File: src/rtl/seg7_rx_monitor.sv
// seg7_rx_monitor: receive-side self-check for an active-low 7-segment digit
// driven by a decimal seconds counter. The segment lines are synchronised and
// filtered for stability. Each newly stable pattern is decoded back to a digit,
// checked against the mod-10 increment sequence, and sequence and pattern
// errors are counted in a saturating counter.
//
// Optional build macro SEG7_RX_HEXA_EN: when defined, the hex letters A..F
// also decode, and the expected-next rule becomes a 4-bit wrap (15 -> 0).
module seg7_rx_monitor #(
  parameter int STABLE_CYCLES = 4,
  parameter int ERR_W         = 8
) (
  input  logic             CLK,
  input  logic             RST,
  input  logic [6:0]       HEX_IN,
  output logic [3:0]       DIGIT,
  output logic             VALID,
  output logic             UPD,
  output logic             SEQ_ERR,
  output logic             ILLEGAL,
  output logic             BLANK,
  output logic [ERR_W-1:0] ERR_CNT
);

  localparam logic [6:0]       PAT_BLANK = 7'h7F;
  localparam logic [7:0]       STABLE_M1 = 8'(STABLE_CYCLES - 1);
  localparam logic [ERR_W-1:0] ERR_MAX   = '1;

  typedef enum logic {S_INIT, S_TRACK} state_t;

  state_t           state, state_n;
  logic [6:0]       h1, h2, last;
  logic [7:0]       stab_cnt;
  logic             accept;
  logic [4:0]       dec;
  logic [3:0]       digit_n;
  logic             valid_n, upd_n, seq_err_n, illegal_n, blank_n;
  logic [ERR_W-1:0] err_cnt_n;

  // Map an active-low gfedcba pattern to {legal, digit}; blank counts as not legal.
  function automatic logic [4:0] decode(input logic [6:0] pat);
    case (pat)
      7'h40:   decode = 5'h10;
      7'h79:   decode = 5'h11;
      7'h24:   decode = 5'h12;
      7'h30:   decode = 5'h13;
      7'h19:   decode = 5'h14;
      7'h12:   decode = 5'h15;
      7'h02:   decode = 5'h16;
      7'h78:   decode = 5'h17;
      7'h00:   decode = 5'h18;
      7'h10:   decode = 5'h19;
`ifdef SEG7_RX_HEXA_EN
      7'h08:   decode = 5'h1A;
      7'h03:   decode = 5'h1B;
      7'h46:   decode = 5'h1C;
      7'h21:   decode = 5'h1D;
      7'h06:   decode = 5'h1E;
      7'h0E:   decode = 5'h1F;
`endif
      default: decode = 5'h00;
    endcase
  endfunction

  // Digit the counter should show after d.
  function automatic logic [3:0] next_digit(input logic [3:0] d);
`ifdef SEG7_RX_HEXA_EN
    next_digit = d + 4'd1;
`else
    next_digit = (d == 4'd9) ? 4'd0 : d + 4'd1;
`endif
  endfunction

  // Two-flop synchroniser plus a stability counter that restarts whenever h2 is about to change.
  always_ff @(posedge CLK) begin
    if (RST) begin
      h1       <= PAT_BLANK;
      h2       <= PAT_BLANK;
      stab_cnt <= 8'd0;
    end else begin
      h1 <= HEX_IN;
      h2 <= h1;
      if (h1 != h2)
        stab_cnt <= 8'd0;
      else if (stab_cnt != 8'hFF)
        stab_cnt <= stab_cnt + 8'd1;
    end
  end

  // Accept once: h2 has been constant for the full window and differs from the last accepted pattern.
  assign accept = (h1 == h2) && (stab_cnt == STABLE_M1) && (h2 != last);

  // State, last-accepted pattern and registered outputs.
  always_ff @(posedge CLK) begin
    if (RST) begin
      state   <= S_INIT;
      last    <= PAT_BLANK;
      DIGIT   <= 4'd0;
      VALID   <= 1'b0;
      UPD     <= 1'b0;
      SEQ_ERR <= 1'b0;
      ILLEGAL <= 1'b0;
      BLANK   <= 1'b0;
      ERR_CNT <= '0;
    end else begin
      state   <= state_n;
      if (accept)
        last <= h2;
      DIGIT   <= digit_n;
      VALID   <= valid_n;
      UPD     <= upd_n;
      SEQ_ERR <= seq_err_n;
      ILLEGAL <= illegal_n;
      BLANK   <= blank_n;
      ERR_CNT <= err_cnt_n;
    end
  end

  // Next-state and output decisions, evaluated only when a pattern is accepted.
  always_comb begin
    state_n   = state;
    digit_n   = DIGIT;
    valid_n   = VALID;
    illegal_n = ILLEGAL;
    blank_n   = BLANK;
    upd_n     = 1'b0;
    seq_err_n = 1'b0;
    dec       = decode(h2);
    if (accept) begin
      upd_n = 1'b1;
      if (dec[4]) begin
        digit_n   = dec[3:0];
        valid_n   = 1'b1;
        illegal_n = 1'b0;
        blank_n   = 1'b0;
        state_n   = S_TRACK;
        // Out-of-sequence digit: flag it and resynchronise to the new value.
        if ((state == S_TRACK) && (dec[3:0] != next_digit(DIGIT)))
          seq_err_n = 1'b1;
      end else if (h2 == PAT_BLANK) begin
        blank_n   = 1'b1;
        illegal_n = 1'b0;
        valid_n   = 1'b0;
        state_n   = S_INIT;
      end else begin
        illegal_n = 1'b1;
        blank_n   = 1'b0;
        valid_n   = 1'b0;
        seq_err_n = 1'b1;
        state_n   = S_INIT;
      end
    end
    err_cnt_n = (seq_err_n && (ERR_CNT != ERR_MAX)) ? ERR_CNT + ERR_W'(1) : ERR_CNT;
  end

endmodule

File: config.mk
export PLATFORM = ihp-sg13g2
export DESIGN_NAME = seg7_rx_monitor
export DESIGN_NICKNAME = d
export VERILOG_FILES = /design/src/rtl/seg7_rx_monitor.sv
export SDC_FILE = /design/constraint.sdc
export NUM_CORES = 1
export LEC_CHECK = 0
export ABC_AREA = 1
export BUFFER_PORTS_ARGS = -buffer_cell sg13g2_buf_4
export CELL_PAD_IN_SITES_DETAIL_PLACEMENT = 1
export CELL_PAD_IN_SITES_GLOBAL_PLACEMENT = 2
export CORE_ASPECT_RATIO = 0.5
export CORE_MARGIN = 20
export CORE_UTILIZATION = 41
export CTS_CLUSTER_DIAMETER = 100
export DETAILED_ROUTE_END_ITERATION = 12
export GPL_TIMING_DRIVEN = 0
export PLACE_DENSITY = 0.86
export SYNTH_ARGS = -nofsm -noshare
export SYNTH_HDL_FRONTEND = slang
export SYNTH_SLANG_ARGS = --single-unit
File: constraint.sdc
create_clock -name CLK -period 2.2 [get_ports CLK]
set_input_delay 0.44 -clock CLK [delete_from_list [all_inputs] [get_ports CLK]]
set_output_delay 0.44 -clock CLK [all_outputs]
set_load 0.05 [all_outputs]
## After elaboration in Yosys (flattened, before gate mapping)

Cells that the tools add are included.

- Bits of input ports: 9
- Memory bits (read-only): 0
- Bits in writable memories: 0
- Bits in registers: 46
- Memories: 0
- Latch bits: 0
- Word-level logic and storage cells: 50

- Order comparisons: 0
- Muxes and demuxes: 11
- Divide/modulo/power cells: 0
- Multiply operators: 0
- Reduce and logical (&&, ||, !) cells: 7
- Shifts and indexed selects: 0
- $add $sub $neg: 3
- Bitwise operators: 0
- Eq/ne operators: 18

Operators with widths:

| operator | count |
|---|---|
| 5-bit case mux with 10 select lines | 1 |
| 7-bit == test (second input constant) | 4 |
| 7-bit by 5-bit == test with 1-bit output (second input constant) | 3 |
| 8-bit by 1-bit adder with 8-bit output (second input constant) | 2 |
| 8-bit != test (second input constant) | 2 |
| 7-bit by 6-bit == test with 1-bit output (second input constant) | 2 |
| 7-bit != test | 2 |
| 1-bit two-way mux | 9 |
| 8-bit by 2-bit == test with 1-bit output (second input constant) | 1 |
| 7-bit by 2-bit == test with 1-bit output (second input constant) | 1 |
| 7-bit == test | 1 |
| 7-bit logical NOT | 1 |
| 4-bit by 1-bit adder with 4-bit output (second input constant) | 1 |
| 4-bit == test (second input constant) | 1 |
| 1-bit logical AND | 4 |
| 4-bit two-way mux | 1 |
| 4-bit != test | 1 |
| 2-bit AND reduction | 1 |
| 2-bit OR reduction | 1 |

## Depth between registers and ports, before layout

Gate-level depths: netlist of the first run.

- Depth in word-level cells: 8
- Gate-level depth with buffers: 16

## Least setup slack after synthesis of the first run

OpenSTA, ideal clock, no wires.

- Path kind: register to register
- From: reg ERR_CNT[1]
- To: reg ERR_CNT[4]
- Data required time: 2,082 ps
- Setup time: 118 ps
- Stages on the path, launching flop included: 15
- Arrival: 1,231 ps
- Path slack: 852 ps
- Clock period less this slack: 1,348 ps
- Cell sequence: dfrbpq_1 nand2_1 nor2_2 inv_1 nor2_2 inv_1 nor3_1 inv_1 nor2_2 inv_1 nor2_2 inv_4 nand2_2 nand2_1 nor2b_1

- Cells in the longest elaborated chain, start to end: 2
- Elaborated cells between the ends (all ways): 3
- Those cells by class: add/sub (1); eq/ne (1); reduce/logical (1)

Ends and longest elaborated chain:

| item | RTL line | text |
|---|---|---|
| from (decl) | 22 | `output logic [ERR_W-1:0] ERR_CNT` |
| from (signal assigned) | 115 | `ERR_CNT <= err_cnt_n;` |
| branches (longest 2 deep; another with 8-bit by 1-bit adder with 8-bit output) | -- |  |

Parallel ways; which one is timed is not known.
A chain may end at the register's enable or synchronous reset.

## Final worst setup path of the first run

- From: reg h2[4]
- To: reg DIGIT[0]

- Cells in the longest elaborated chain, start to end: 4
- Elaborated cells between the ends (all ways): 16
- Those cells by class: eq/ne (11); mux (1); reduce/logical (4)

Ends and longest elaborated chain:

| item | RTL line | text |
|---|---|---|
| from (decl) | 32 | `logic [6:0] h1, h2, last;` |
| from (signal assigned) | 78 | `h2 <= PAT_BLANK;` |
| from (signal assigned) | 82 | `h2 <= h1;` |
| branches (longest 4 deep; another with 5-bit case mux with 10 select lines) | -- |  |
| to (signal assigned) | 109 | `DIGIT <= digit_n;` |
| to (decl) | 16 | `output logic [3:0] DIGIT,` |

Parallel ways; which one is timed is not known.

==> results of run 1 <==
[sequential cells by signal, indices dropped and copies added (netlist names), 4 cells and up]
register and flops:
stab_cnt 8, last 7, DIGIT 4, h2 7, ERR_CNT 8, h1 7
[power breakdown]
group          switching [mW]  internal, mW
sequential            0.00808          1.10
combinational          0.0398        0.0320
clock                   0.224         0.304
[how the worst max path moves through the flow]
stage,startpoint,end
3_5_place_dp,h2[4],DIGIT[0]
6_report,h2[4],DIGIT[0]
2_1_floorplan,ERR_CNT[1],ERR_CNT[4]
5_1_grt,h2[4],DIGIT[0]
3_3_place_gp,h2[4],ERR_CNT[5]
4_1_cts,h2[4],DIGIT[0]
[critical path: cells and delay by family (launching register included)]
family	cells	cell delay [ps]
flip-flops	1	200
XOR/XNOR	1	100
AND/OR/NAND/NOR	5	580
AO/OA/AOI/OAI	2	170
buffers and inverters	4	480
[layout by cell type (no fill, tap or decap)]
master	instances
a21o_1	6
a21oi_1	16
buf_1	8
buf_16	1
buf_4	26
buf_8	10
dfrbpq_1	46
inv_1	43
inv_2	1
inv_4	1
nand2_1	55
nand2_2	7
nand2b_1	16
nand2b_2	1
nand3_1	20
nand4_1	2
nor2_1	37
nor2_2	11
nor2b_1	6
nor3_1	8
nor3_2	1
o21ai_1	13
or2_2	1
tiehi	46
xnor2_1	12
xor2_1	6
[routing by layer]
metal   GRT usage, %  vias up  part of all wire [%]
Metal1             -     1144                     -
Metal4             0        2                   1.1
Metal3          9.32       27                    44
Metal5             0        -                 0.024
Metal2          14.1      862                    55
[logic make-up after synthesis]
kind of cell	after synthesis	share of synthesized area, %
AND/OR/NAND/NOR	165	30.0
AO/OA/AOI/OAI	35	7.37
flip-flops	46	49.0
buffers and inverters	50	7.84
XOR/XNOR	18	5.68
other	1	0.158
[final cells by class]
class / count / area, um^2
sequential: 46 / 2250
clock buffer: 9 / 212
inverter: 43 / 241
multi-input combinational: 218 / 1980
clock inverter: 2 / 10.9
tie: 46 / 334
timing repair buffer: 29 / 385
fill: 775 / 5180
buffer: 7 / 120
==> impl_metrics.csv, run 1 <==
group,metric,value,unit
synthesis,avgSynthCellArea,14.6,um^2
grt,grt.total_usage,5.67,%
floorplan,die_w,190,um
grt,grt_max_degree,9,
layout,layout.nets,409,
detailed_routing,drt_iter0_drc,95,
critical_path,arrival,1730,ps
grt,grt_pass1_vias,2222,
synthesis,synth_warnings,1,
synthesis,synth.most_common_cell,"nand2_1",
clock_tree,htreeDepth,3,
sta,finalCritPeriodShare,76.2,%
floorplan,start_util,42.9,%
status,status,"finished, final reports clean",
place,placed_area,0.00531,mm^2
critical_path,cp_max_fo,8,
sta,finalCriticalPeriod,1680,ps
power,power.leakage,310,nW
synthesis,ys_top_cells_by_area,"dfrbpq_1 49%, nand2_1 8.7%, nor2_1 5.8%",
layout,area_growth,20.3,%
detailed_routing,vias_per_cell,5.09,
grt,grt_pass1_wl,13800,um
critical_path,reg2reg_slack,520,ps
clock_tree,clock-sinks,46,
layout,antenna_cells,0,
place,dp_slack,528,ps
synthesis,ys_seq_area_share,49.0,%
sta,finalSetupTns,0,ps
critical_path,cp_slowest_cell,"nand3_1",
sta,drv_fanout,0,
power,p_per_area,309,mW/mm^2
hold_path,hold_end,"h2[0]",
clock_tree,cts_hold_buf,0,
sta,relSlewSlack,91.0,%
layout,final_util,51.7,%
sta,worstMarginPinSlew,226,ps
clock_tree,cts_buffers,9,
sta,setup_ws,524,ps
synthesis,ys_ff_latch,46,
floorplan,coreArea,0.0107,mm^2
power,peakVddDrop,3.57,mV
place,placedCellCount,389,
sta,setup_viol,0,
critical_path,cp_data_required_time,2250,ps
detailed_routing,wl_metal2,4600,um
detailed_routing,wl_metal4,90,um
place,place_congestion,0.478,
critical_path,endpoint_kind,"flip-flop",
critical_path,reg2reg_from,"h2[4]",
synthesis,netlist_instances,315,
place,dp_hpwl,6790,um
critical_path,crit_type,"flip-flop to flip-flop",
synthesis,synth_cell_types,26,
clock_tree,tritoncts,"built",
clock_tree,cts_resized,0,
grt,grt_overflow,0,
detailed_routing,wl_metal3,3720,um
layout,stdcell_count,400,
critical_path,crit_path_max_incr_delay,210,ps
synthesis,synth_top_area_share,49.0,%
detailed_routing,firstDrtPassIters,4,
hold_path,min_from,"h1[0]",
sta,rsz0062_at_grt,"false",
synthesis,netlist_area,0.00460,mm^2
clock_tree,clockRootBuffer,"buf_8",
synthesis,ys.flop_type,"dfrbpq_1",
sta,max_freq,597,MHz
critical_path,r2r_cells,12,
layout,finalInstanceArea,0.00554,mm^2
critical_path,cp_cell_sequence,"buf_16 -> xor2_1 -> nor2_1 -> nand2_1 -> nor2_2 -> nand3_1 -> buf_4 -> buf_1 -> inv_2 -> nand2b_2 -> o21ai_1 -> a21oi_1",
layout,drive_gt1_share,15.0,%
clock_tree,clk_pin_slew_worst_paths,30,ps
floorplan,dieArea,0.0218,mm^2
critical_path,cp-start-kind,"flip-flop",
detailed_routing,drc,0,
place,io_buffer_count,24,
hold_path,min_path_type,"flip-flop to flip-flop",
clock_tree,clk_latency,180,ps
grt,antenna_found_initial,0,
sta,hold_viol,0,
sta,slew_viol_final,0,
sta,hold_ws,284,ps
power,finalPower,1.71,mW
floorplan,rows,19,
hold_path,min_path_cells,1,
synthesis,synthTopCellsByCount,"55 x nand2_1, 46 x dfrbpq_1, 41 x inv_1",
job,max_cap_violations,0,
detailed_routing,drt-total-wl,8410,um
sta,fin_worst_skew,2.77,ps
synthesis,yosys.area.top_type,"dfrbpq_1",
detailed_routing,vias,2035,
clock_tree,cts_setup_buffers,0,
floorplan,ios,26,
detailed_routing,post_drt_wl_per_cell,21.0,um
floorplan,die_h,115,um
critical_path,r2r_end,"DIGIT[0]",
clock_tree,cts.path.max_buffers,2,
detailed_routing,ant_nets,0,
floorplan,tapcell.inserted,0,
(Power assumes the default switching activity.)
==> run 2: changes to the inputs <==
--- a/config.mk
+++ b/config.mk
@@ -11,11 +11,11 @@
 export CELL_PAD_IN_SITES_GLOBAL_PLACEMENT = 2
 export CORE_ASPECT_RATIO = 0.5
 export CORE_MARGIN = 20
-export CORE_UTILIZATION = 41
+export CORE_UTILIZATION = 38
 export CTS_CLUSTER_DIAMETER = 100
 export DETAILED_ROUTE_END_ITERATION = 12
 export GPL_TIMING_DRIVEN = 0
-export PLACE_DENSITY = 0.86
+export PLACE_DENSITY = 0.81
 export SYNTH_ARGS = -nofsm -noshare
 export SYNTH_HDL_FRONTEND = slang
 export SYNTH_SLANG_ARGS = --single-unit
==> constraint.sdc (replaced) <==
create_clock -name CLK -period 1.76 [get_ports CLK]
set_input_delay 0.352 -clock CLK [delete_from_list [all_inputs] [get_ports CLK]]
set_output_delay 0.352 -clock CLK [all_outputs]
set_load 0.05 [all_outputs]
==> run 2 against run 1 <==
Against the previous run: largest cell class unchanged; clock skew barely moved; die area is 5.7% higher; critical path depth is the same; global-route usage is 0.47 points lower; sequential cell count unchanged; register-to-register slack worse by 330 ps; sequential share of layout area down 0.16 points; critical endpoint unchanged.
==> impl_metrics.csv, run 2 (synthesis gave the netlist of run 1 again) <==
group,metric,value,unit
place,placedCellCount,389,
critical_path,path_common_cell,"buf_4",
clock_tree,clk_latency,180,ps
critical_path,cp_data_required_time,1810,ps
critical_path,endpoint_kind,"flip-flop",
layout,final_common_cell,"nand2_1",
critical_path,crit_type,"flip-flop to flip-flop",
layout,final_util,49.9,%
sta,finalCriticalPeriod,1560,ps
layout,layout.nets,411,
detailed_routing,ant_nets,0,
place,placed_area,0.00531,mm^2
critical_path,crit_path_max_incr_delay,280,ps
floorplan,dieArea,0.0231,mm^2
place,dp_slack,139,ps
sta,setup_ws,198,ps
layout,stdcell_count,402,
grt,antenna_found_initial,0,
grt,grt.total_usage,5.21,%
critical_path,cp_slowest_cell,"dfrbpq_1",
critical_path,critPathBufInv,4,
critical_path,arrival,1610,ps
job,max_cap_violations,0,
sta,finalCritPeriodShare,88.8,%
sta,drv_fanout,0,
sta,finalSetupTns,0,ps
detailed_routing,vias_per_cell,4.97,
layout,reg_top3,"ERR_CNT: 8 flops, stab_cnt: 8 flops",
floorplan,die_h,118,um
place,place_congestion,0.497,
detailed_routing,drt-total-wl,8410,um
place,io_buffer_count,24,
floorplan,tapcell.inserted,0,
floorplan,start_util,41.3,%
floorplan,rows,19,
clock_tree,cts_hold_buf,0,
sta,max_freq,640,MHz
layout,area_growth,20.8,%
floorplan,ios,26,
sta,worstMarginPinSlew,229,ps
clock_tree,cts_resized,0,
sta,hold_ws,289,ps
grt,grt_max_degree,9,
layout,mostFrequentLayoutCells,"55 x nand2_1, 46 x dfrbpq_1, 46 x tiehi",
clock_tree,clockRootBuffer,"buf_8",
floorplan,coreArea,0.0111,mm^2
place,dp_hpwl,6820,um
power,p_per_area,383,mW/mm^2
detailed_routing,post_drt_wl_per_cell,20.9,um
sta,setup_viol,0,
grt,grt_pass1_vias,2166,
critical_path,cp_max_fo,8,
power,peakVddDrop,4.70,mV
sta,slew_viol_final,0,
detailed_routing,drt_iter0_drc,61,
layout,drive_gt1_share,15.2,%
detailed_routing,drc,0,
grt,grt_pass1_wl,13600,um
detailed_routing,firstDrtPassIters,4,
clock_tree,clock-sinks,46,
sta,rsz0062_at_grt,"false",
clock_tree,htreeDepth,3,
clock_tree,cts_buffers,9,
clock_tree,tritoncts,"built",
floorplan,die_w,196,um
layout,finalInstanceArea,0.00556,mm^2
layout,filler_cell_count,803,
power,finalPower,2.13,mW
detailed_routing,vias,1996,
critical_path,cp-start-kind,"flip-flop",
critical_path,crit_family,"buffers and inverters",
hold_path,min_path_type,"flip-flop to flip-flop",
clock_tree,cts.path.max_buffers,2,
critical_path,cp_cell_sequence,"xnor2_1 -> nand2_1 -> nor2_1 -> nand2_2 -> nand3_1 -> buf_4 -> buf_4 -> buf_1 -> inv_2 -> nand2b_2 -> o21ai_1 -> a21oi_1",
sta,relSlewSlack,90.9,%
clock_tree,clk_pin_slew_worst_paths,30,ps
status,status,"finished, final reports clean",
sta,fin_worst_skew,3.06,ps
layout,antenna_cells,0,
grt,grt_overflow,0,
sta,hold_viol,0,
power,power.leakage,337,nW
-- run 2: per-layer routing --
| metal | share of wire [%] | routed length [um] | global-route usage, % |
|---|---|---|---|
| Metal2 | 54 | 4550 | 12.3 |
| Metal3 | 45 | 3780 | 8.94 |
| Metal4 | 0.88 | 74 | 0 |
| Metal5 | 0 | 0 | 0 |
-- run 2: area by class of cell --
type	count	area [um^2]	share of cell area (%)
flip-flops and latches	46	2250	40.5
repair buffers	31	406	7.31
tie cells	46	334	6.01
clock buffers	9	212	3.82
multi-input cells	218	1980	35.6
inverters	43	241	4.34
plain buffers	7	120	2.15
clock inverters	2	10.9	0.196
-- run 2: worst paths after layout --
| check | end | slack (ps) | depth (start not counted) | startpoint |
|---|---|---|---|---|
| worst max-delay path | DIGIT[0] | 200 | 12 | h2[5] |
| worst min-delay path | h2[4] | 290 | 1 | h1[4] |
| worst max register to register | DIGIT[0] | 200 | 12 | h2[5] |
| worst min register to register | h2[4] | 290 | 1 | h1[4] |
-- run 2: repair_timing --
action / CTS / global route
setup buffers: 0 / 2
hold endpoints to repair: 0 / 0
endpoints found under the setup margin: 0 / 2
-- run 2: power by group --
part / internal, mW / switching [mW] / total (mW)
sequential: 1.38 / 0.0102 / 1.39
clock: 0.379 / 0.274 / 0.653
combinational: 0.0400 / 0.0490 / 0.0890
==> run 3: changes to the inputs <==
--- a/config.mk
+++ b/config.mk
@@ -10,12 +10,13 @@
 export CELL_PAD_IN_SITES_DETAIL_PLACEMENT = 1
 export CELL_PAD_IN_SITES_GLOBAL_PLACEMENT = 2
 export CORE_ASPECT_RATIO = 0.5
-export CORE_MARGIN = 20
+export CORE_MARGIN = 25
 export CORE_UTILIZATION = 38
 export CTS_CLUSTER_DIAMETER = 100
 export DETAILED_ROUTE_END_ITERATION = 12
 export GPL_TIMING_DRIVEN = 0
-export PLACE_DENSITY = 0.81
+export PLACE_DENSITY_LB_ADDON = 0.1
+export REMOVE_ABC_BUFFERS = 1
 export SYNTH_ARGS = -nofsm -noshare
 export SYNTH_HDL_FRONTEND = slang
 export SYNTH_SLANG_ARGS = --single-unit
==> run 3 against run 2 <==
Against the previous run: clock skew about the same; clock power hardly changed; first-iteration DRC count grew 39%; register-to-register slack about the same; die area rose by 14%; clock-buffer cell count is the same; via count shrank 0.10%; critical endpoint is now ERR_CNT[5]; sequential power about the same.
==> impl_metrics.csv, run 3 (synthesis gave the netlist of run 1 again) <==
group,metric,value,unit
detailed_routing,ant_nets,0,
sta,hold_viol,0,
layout,area_growth,18.6,%
critical_path,cp-start-kind,"flip-flop",
grt,grt_overflow,0,
layout,layout.nets,406,
grt,grt.total_usage,4.48,%
place,placedCellCount,386,
sta,slew_viol_final,0,
critical_path,reg2reg_slack,200,ps
detailed_routing,firstDrtPassIters,4,
place,io_buffer_count,25,
floorplan,tapcell.inserted,0,
layout,drive_gt1_share,15.4,%
hold_path,min_from,"h1[3]",
job,max_cap_violations,0,
clock_tree,clock-sinks,46,
grt,grt_pass1_wl,13300,um
power,peakVddDrop,3.58,mV
detailed_routing,drt_iter0_drc,85,
power,power.leakage,378,nW
clock_tree,cts_buffers,9,
place,place_congestion,0.465,
critical_path,arrival,1610,ps
status,status,"finished, final reports clean",
clock_tree,cts_setup_buffers,0,
detailed_routing,drc,0,
sta,fin_worst_skew,2.61,ps
power,pwr-share-comb,3.7,%
layout,antenna_cells,0,
sta,drv_fanout,0,
critical_path,r2r_cells,11,
critical_path,cp_cell_sequence,"xnor2_1 -> nand3_1 -> nor2_2 -> nand3_1 -> buf_2 -> nor3_2 -> nand2_2 -> nand2_2 -> nand2_2 -> nand2_1 -> nor2b_1",
sta,relSlewSlack,91.8,%
critical_path,endpoint_kind,"flip-flop",
power,internal-power,1.79,mW
layout,final_common_cell,"nand2_1",
power,sequentialPowerShare,65.6,%
clock_tree,clockRootBuffer,"buf_8",
clock_tree,cts_hold_buf,0,
clock_tree,tritoncts,"built",
floorplan,die_w,206,um
layout,multi_input_area,0.00198,mm^2
sta,finalCritPeriodShare,88.7,%
sta,max_freq,640,MHz
layout,filler_cell_count,859,
grt,grt_pass1_vias,2202,
layout,stdcell_count,397,
sta,hold_ws,285,ps
detailed_routing,drt-total-wl,8280,um
critical_path,cp_slowest_cell,"dfrbpq_1",
power,p_sw_share,15.4,%
floorplan,start_util,39.3,%
grt,grt_max_degree,9,
floorplan,die_h,128,um
power,finalPower,2.12,mW
critical_path,cp_data_required_time,1810,ps
power,switchingPower,0.328,mW
hold_path,min_path_cells,1,
layout,seq_area,0.00226,mm^2
hold_path,min_path_type,"flip-flop to flip-flop",
layout,mostFrequentLayoutCells,"55 x nand2_1, 46 x tiehi, 43 x dfrbpq_1, 43 x inv_1, 37 x nor2_1",
clock_tree,clk_pin_slew_worst_paths,30,ps
critical_path,reg2reg_from,"h2[0]",
floorplan,dieArea,0.0263,mm^2
floorplan,ios,26,
sta,rsz0062_at_grt,"false",
layout,reg_top3,"ERR_CNT: 8 flops, stab_cnt: 8 flops",
clock_tree,cts.path.max_buffers,2,
detailed_routing,vias_per_cell,5.02,
sta,finalSetupTns,0,ps
layout,final_util,46.6,%
place,dp_hpwl,6650,um
sta,worstMarginPinSlew,205,ps
grt,antenna_found_initial,0,
critical_path,path_common_cell,"nand2_2",
critical_path,crit_type,"flip-flop to flip-flop",
power,p_per_area,389,mW/mm^2
critical_path,crit_path_max_incr_delay,270,ps
floorplan,coreArea,0.0117,mm^2
floorplan,rows,20,
sta,setup_viol,0,
critical_path,r2r_end,"ERR_CNT[5]",
hold_path,hold_end,"h2[3]",
sta,finalCriticalPeriod,1560,ps
detailed_routing,post_drt_wl_per_cell,20.9,um
clock_tree,htreeDepth,3,
clock_tree,clk_latency,180,ps
detailed_routing,vias,1994,
power,clkPwrFrac,30.7,%
critical_path,cp_max_fo,8,
[run 3: cell types whose count changed in the layout (fill, tap and decap cells not counted)]
cell      delta
buf_1        -2
buf_16       -1
buf_2        +1
buf_4        -2
buf_8        -1
dfrbpq_1     -3
dfrbpq_2     +3
[run 3: final cells by class]
type                    instances  area share [%]
inverters                      43            4.42
tie cells                      46            6.11
multi-input cells             218            36.3
repair buffers                 33            7.74
clock buffers                   9            3.89
clock inverters                 2           0.199
flip-flops and latches         46            41.4
[run 3: how the worst max path moves through the flow]
stage | end | from | slack, ps
floorplan | ERR_CNT[4] | h2[4] | 340
global placement | ERR_CNT[5] | h2[4] | -140
detailed placement | ERR_CNT[4] | h2[4] | 120
CTS | ERR_CNT[5] | h2[4] | 90
global route | ERR_CNT[5] | h2[0] | 5
finish | ERR_CNT[5] | h2[0] | 200
[run 3: critical path: cells and delay by family, from the launching register on]
family        cells  cell delay (ps)
simple gates      9              870
flops             1              270
buf+inv           1              160
xor+xnor          1              130
[run 3: per-stage QoR]
| stage | setup WS, ps | instance area, um^2 |
|---|---|---|
| floorplan | 340 | 4810 |
| global placement | -137 | 5170 |
| detailed placement | 117 | 5230 |
| CTS | 88.7 | 5450 |
| global route | 5.32 | 5460 |
| finish | 199 | 5460 |
[run 3: layer usage]
| layer | GRT usage (%) | up-vias | wire length, um |
|---|---|---|---|
| Metal5 | 0 | - | 0 |
| Metal2 | 10.4 | 840 | 4400 |
| Metal4 | 0 | 0 | 99 |
| Metal1 | - | 1135 | - |
| Metal3 | 7.80 | 19 | 3780 |
[run 3: power by group through the flow]
stage	logic (mW)	registers [mW]	clock network (mW)
global placement	0.0748	1.40	0
finish	0.0790	1.39	0.651
global route	0.0908	1.39	0.719
CTS	0.0783	1.39	0.677
floorplan	0.0539	1.40	0
detailed placement	0.0780	1.40	0
[run 3: what timing repair did]
action                     CTS  global route
gates resized for setup      0             4
hold endpoints to repair     0             0
setup endpoints to repair    0             5
